<file path="config.mk">
export PLATFORM = ihp-sg13g2
export DESIGN_NAME = cordic_vector
export DESIGN_NICKNAME = d
export VERILOG_FILES = /design/src/rtl/cordic_vector.sv
export SDC_FILE = /design/constraint.sdc
export NUM_CORES = 2
export LEC_CHECK = 0
export ABC_CLOCK_PERIOD_IN_PS = 10500
export BUFFER_PORTS_ARGS = -buffer_cell sg13g2_buf_2
export CAP_MARGIN = 30
export CELL_PAD_IN_SITES_DETAIL_PLACEMENT = 1
export CELL_PAD_IN_SITES_GLOBAL_PLACEMENT = 1
export CORE_MARGIN = 25
export CORE_UTILIZATION = 50
export DETAILED_ROUTE_END_ITERATION = 8
export PLACE_DENSITY = 0.86
export SLEW_MARGIN = 20
export SYNTH_ARGS = -nofsm -noshare
export SYNTH_HDL_FRONTEND = slang
export SYNTH_SLANG_ARGS = --single-unit
</file>
<file path="constraint.sdc">
create_clock -name clk -period 10.5 [get_ports clk]
set_input_delay 0.525 -clock clk [delete_from_list [all_inputs] [get_ports clk]]
set_output_delay 0.525 -clock clk [all_outputs]
set_load 0.02 [all_outputs]
</file>
<file path="src/rtl/cordic_vector.sv">
// Iterative vectoring-mode CORDIC: converts a Cartesian vector (x, y) into
// atan2(y, x) in Q3.29 radians and a gain-corrected Q2.30 magnitude.
module cordic_vector #(
    parameter int W    = 32,
    parameter int ITER = 16
) (
    input  logic         clk,
    input  logic         rst,
    input  logic         start,
    input  logic [W-1:0] x_in,
    input  logic [W-1:0] y_in,
    output logic         busy,
    output logic         done,
    output logic [W-1:0] angle,
    output logic [W-1:0] mag
);

    localparam int XW   = W + 2;
    localparam int IW   = (ITER > 1) ? $clog2(ITER) : 1;
    localparam int PW   = XW + 32;
    localparam int SH_L = (W >= 32) ? W - 32 : 0;
    localparam int SH_R = (W < 32) ? 32 - W : 0;
    localparam logic [31:0] K_Q131 = 32'h4DBA76D4;

    // Angle constants are tabulated as 32-bit Q3.29 and rescaled to W bits.
    function automatic logic [W-1:0] scale_q(input logic [63:0] v);
        logic [63:0] r;
        r = v << SH_L;
        if (SH_R > 0)
            r = (v + ((64'd1 << SH_R) >> 1)) >> SH_R;
        return r[W-1:0];
    endfunction

    function automatic logic [63:0] atan32(input int i);
        case (i)
            0:       return 64'd421657428;
            1:       return 64'd248918915;
            2:       return 64'd131521918;
            3:       return 64'd66762579;
            4:       return 64'd33510843;
            5:       return 64'd16771758;
            6:       return 64'd8387925;
            7:       return 64'd4194219;
            8:       return 64'd2097141;
            9:       return 64'd1048575;
            default: return (i <= 29) ? (64'd1 << (29 - i)) : 64'd0;
        endcase
    endfunction

    localparam logic signed [W-1:0] HALF_PI = scale_q(64'h3243F6A9);
    localparam logic signed [W-1:0] PI_S    = scale_q(64'h6487ED51);

    typedef enum logic [1:0] {IDLE, PRE, ROT, SCALE} state_t;

    state_t               state_reg, state_next;
    logic signed [XW-1:0] x_reg, y_reg;
    logic signed [W-1:0]  z_reg;
    logic [IW-1:0]        iter_reg;
    logic                 zero_reg;
    logic                 done_reg;
    logic [W-1:0]         angle_reg, mag_reg;

    logic signed [W-1:0]  atan_rom [ITER];
    logic signed [XW-1:0] x_sh, y_sh;
    logic signed [W-1:0]  atan_i;
    logic [PW-1:0]        prod;
    logic [W-1:0]         angle_next;

    genvar gi;
    generate
        for (gi = 0; gi < ITER; gi++) begin : g_rom
            assign atan_rom[gi] = scale_q(atan32(gi));
        end
    endgenerate

    assign x_sh   = x_reg >>> iter_reg;
    assign y_sh   = y_reg >>> iter_reg;
    assign atan_i = atan_rom[iter_reg];
    assign prod   = PW'($unsigned(x_reg)) * PW'(K_Q131);

    // A zero vector has no defined angle, and -pi is folded onto +pi so the
    // result always lies in (-pi, +pi].
    always_comb begin
        angle_next = z_reg;
        if (zero_reg)
            angle_next = '0;
        else if (z_reg > PI_S || z_reg <= -PI_S)
            angle_next = PI_S;
    end

    always_ff @(posedge clk or posedge rst) begin
        if (rst)
            state_reg <= IDLE;
        else
            state_reg <= state_next;
    end

    always_comb begin
        state_next = state_reg;
        case (state_reg)
            IDLE:    if (start) state_next = PRE;
            PRE:     state_next = ROT;
            ROT:     if (iter_reg == IW'(ITER - 1)) state_next = SCALE;
            SCALE:   state_next = IDLE;
            default: state_next = IDLE;
        endcase
    end

    always_ff @(posedge clk or posedge rst) begin
        if (rst) begin
            x_reg     <= '0;
            y_reg     <= '0;
            z_reg     <= '0;
            iter_reg  <= '0;
            zero_reg  <= 1'b0;
            done_reg  <= 1'b0;
            angle_reg <= '0;
            mag_reg   <= '0;
        end else begin
            done_reg <= 1'b0;
            case (state_reg)
                IDLE: begin
                    if (start) begin
                        x_reg    <= {{2{x_in[W-1]}}, x_in};
                        y_reg    <= {{2{y_in[W-1]}}, y_in};
                        zero_reg <= (x_in == '0) && (y_in == '0);
                    end
                end
                PRE: begin
                    // Fold the left half-plane into the right so the
                    // rotations only need to cover +/- pi/2.
                    if (x_reg[XW-1] && !y_reg[XW-1]) begin
                        x_reg <= y_reg;
                        y_reg <= -x_reg;
                        z_reg <= HALF_PI;
                    end else if (x_reg[XW-1]) begin
                        x_reg <= -y_reg;
                        y_reg <= x_reg;
                        z_reg <= -HALF_PI;
                    end else begin
                        z_reg <= '0;
                    end
                    iter_reg <= '0;
                end
                ROT: begin
                    if (!y_reg[XW-1]) begin
                        x_reg <= x_reg + y_sh;
                        y_reg <= y_reg - x_sh;
                        z_reg <= z_reg + atan_i;
                    end else begin
                        x_reg <= x_reg - y_sh;
                        y_reg <= y_reg + x_sh;
                        z_reg <= z_reg - atan_i;
                    end
                    iter_reg <= iter_reg + 1'b1;
                end
                SCALE: begin
                    mag_reg   <= W'(prod >> 31);
                    angle_reg <= angle_next;
                    done_reg  <= 1'b1;
                end
                default: ;
            endcase
        end
    end

    assign busy  = (state_reg != IDLE);
    assign done  = done_reg;
    assign angle = angle_reg;
    assign mag   = mag_reg;

endmodule

</file>
==> flow_summary.json <==
{
  "yosys.area.top_type": "xnor2_1",
  "violations": "fanout limit",
  "fin_setup_tns_ns": 0,
  "status": "finished with violations",
  "coreArea_um2": 190000,
  "crit_path_start_kind": "flip-flop",
  "clock_latency_ns": 0.34,
  "cts_root_buf": "buf_16",
  "yosysUniqueCellTypes": 40,
  "dr_wl_metal3_um": 124000,
  "ys_ff_latch": 172,
  "drv_fanout": 1,
  "regToRegSetupSlack_ns": 3.93,
  "rr_worst_depth": 31,
  "viasPerCell": 7.49,
  "fin_skew_ns": 0.0325,
  "antenna_found_initial": 0,
  "die_area_um2": 237000,
  "grt_pass1_vias": 57400,
  "postCtsSetupRepairBufs": 0,
  "final_nets": 8234,
  "slowest_delay_ns": 0.49,
  "cts_tree": "done",
  "max_slew_margin_pct": 60.0,
  "clk_pin_slew_ns": 0.03,
  "die_x_um": 487,
  "wl_metal4_um": 35700,
  "post-dp-hpwl_um": 248000,
  "wl_per_cell_um": 36.7,
  "critical_path_required_ns": 10.69,
  "r2r-end": "mag[30]$_DFFE_PP0P_",
  "rr_startpoint": "x_reg[25]$_DFFE_PP0P_",
  "cts.sinks": 172,
  "hold_violations": 0,
  "drive_gt1_share_pct": 2.82,
  "cp_data_arrival_time_ns": 6.76,
  "wl_um": 300000,
  "htreeDepth": 5,
  "synth_top_area_share_pct": 17.7,
  "wl_metal2_um": 139000,
  "cpMaxStageDelayCell": "xor2_1",
  "grt_max_degree": 17,
  "clockBufferDepth": 3,
  "cts_made_buffers": 49,
  "holdCritPathClass": "reg2reg",
  "track_usage_pct": 15.8,
  "critical_path_class": "reg2reg",
  "globalplace.congestion": 0.590,
  "antenna_left": 0,
  "whs_endpoint": "mag[0]$_DFFE_PP0P_",
  "period_minus_slack_ns": 6.57,
  "end_kind": "flip-flop",
  "well_tap_count": 0,
  "rsz0062_at_grt": "no",
  "crit_fanout": 8,
  "fmaxAchievable_mhz": 152,
  "slew_violations": 0,
  "setup_viol": 0,
  "min_from": "mag[0]$_DFFE_PP0P_",
  "row_count": 115,
  "num_antenna_cells": 0,
  "syn_to_final_growth_pct": -3.12,
  "port_buffers": 132,
  "syn-num-nets": 8527,
  "holdPathStages": 2,
  "pin_count": 133,
  "synthTopCellsByArea": "xnor2_1 18%, o21ai_1 9.1%, dfrbpq_1 8.8%, a21oi_1 6.7%, nand2_1 6.0%",
  "fp.dieH_um": 487,
  "yosysWarnings": 1,
  "avgSynthCellArea_um2": 11.3,
  "tightestPinTransition_ns": 1.00,
  "start_util_pct": 50.3,
  "grt_pass1_wl_um": 443000,
  "vias": 61200,
  "drv_cap": 0,
  "min_period_over_period_pct": 62.5,
  "ctsHoldBuffers": 0,
  "drtIter0Drc": 6668,
  "synth-seq-area-share_pct": 8.83,
  "firstDrtPassIters": 5,
  "syn_inst": 8460,
  "syn_area_um2": 95400,
  "post_cts_resized": 0,
  "grt-ovfl-total": 0,
  "drcViolationCount": 0
}
-- synthesized netlist by cell type --
library cell	n
nand2_2	4
a21oi_2	11
a22oi_1	212
nor3_1	212
xnor2_1	1161
nor4_1	63
nand4_1	53
a21o_1	224
or2_1	104
nor3_2	5
nor2_2	9
and3_1	53
buf_2	277
mux4_1	74
a221oi_1	177
buf_8	91
mux2_1	128
nor2_1	769
dfrbpq_1	172
nand3_1	172
inv_2	5
and4_1	32
and3_2	1
nand2_1	786
and2_1	152
nor2b_1	150
or3_1	61
or4_1	14
nor2b_2	2
xor2_1	300
inv_1	253
buf_4	119
buf_16	4
o21ai_1	960
a21o_2	3
buf_1	679
a21oi_1	709
nor4_2	10
nand3b_1	33
nand2b_1	216
-- through the flow --
stage               util, %  std cells  hold WS (ns)  cell area, µm²  worst slack (ns)
floorplan                 -       8460         0.322           95400              6.04
global placement       47.5       8116         0.271           90200              4.16
detailed placement     47.5       8116         0.276           90200              3.96
CTS                    48.8       8177         0.284           92500              3.97
global route           48.8       8177         0.301           92500              3.44
finish                 48.8       8177         0.281           92500              3.93
-- routing by layer --
metal / track usage [%] / part of all wire (%) / up-vias
Metal1: - / - / 27900
Metal2: 39.0 / 46 / 29200
Metal3: 23.1 / 41 / 3991
Metal4: 2.82 / 12 / 93
Metal5: 0.0727 / 0.30 / -
-- cell usage in the layout, fill, tap and decap left out --
cell,instances
xnor2_1,1161
o21ai_1,960
nand2_1,786
nor2_1,769
a21oi_1,709
buf_1,694
xor2_1,300
inv_1,265
a21o_1,224
nand2b_1,216
a22oi_1,212
nor3_1,212
a221oi_1,177
nand3_1,172
dfrbpq_1,172
and2_1,152
nor2b_1,150
buf_2,132
mux2_1,128
or2_1,104
mux4_1,74
nor4_1,63
or3_1,61
and3_1,53
nand4_1,53
buf_16,49
nand3b_1,33
and4_1,32
or4_1,14
a21oi_2,11
nor4_2,10
nor2_2,9
inv_2,5
nor3_2,5
nand2_2,4
a21o_2,3
nor2b_2,2
and3_2,1
-- critical path: cells and delay by family, from the launching register on --
family / cells / cell delay (ns)
buffers and inverters: 2 / 0.54
DFF: 1 / 0.25
and+or+nand+nor: 5 / 1.38
AOI/OAI and AO/OA: 13 / 2.10
xor gates and xnor gates: 11 / 2.19
-- kinds of logic (layout without fill, tap and decap cells) --
logic type,Yosys count,in the layout,share of synthesized area (%)
mux,202,202,5.39
compound gates,2296,2296,24.2
simple gates,2901,2901,25.9
flops,172,172,8.83
xor+xnor,1461,1461,22.2
buf+inv,1428,1145,13.5
-- worst max-delay path by stage --
stage | start | to | slack [ns] | cells after the start
after floorplan | iter_reg[0]$_DFFE_PP0P_ | y_reg[32]$_DFFE_PP0P_ | 6.04 | 38
final | x_reg[25]$_DFFE_PP0P_ | mag[30]$_DFFE_PP0P_ | 3.93 | 31
after detailed placement | x_reg[8]$_DFFE_PP0P_ | mag[30]$_DFFE_PP0P_ | 3.96 | 32
after global routing | x_reg[25]$_DFFE_PP0P_ | mag[30]$_DFFE_PP0P_ | 3.44 | 31
after global placement | x_reg[8]$_DFFE_PP0P_ | mag[30]$_DFFE_PP0P_ | 4.16 | 32
after CTS | x_reg[25]$_DFFE_PP0P_ | mag[30]$_DFFE_PP0P_ | 3.97 | 31
-- layout make-up --
cell class,count,area (µm²)
Fill cell,14900,97200
Multi-Input combinational cell,6860,74100
Sequential cell,172,8430
Timing Repair Buffer,826,6230
Clock buffer,49,2220
Inverter,258,1410
Clock inverter,12,65.3
Power is not shown: default switching activity piles up to over one toggle a cycle in this logic, so the estimate is an artifact.
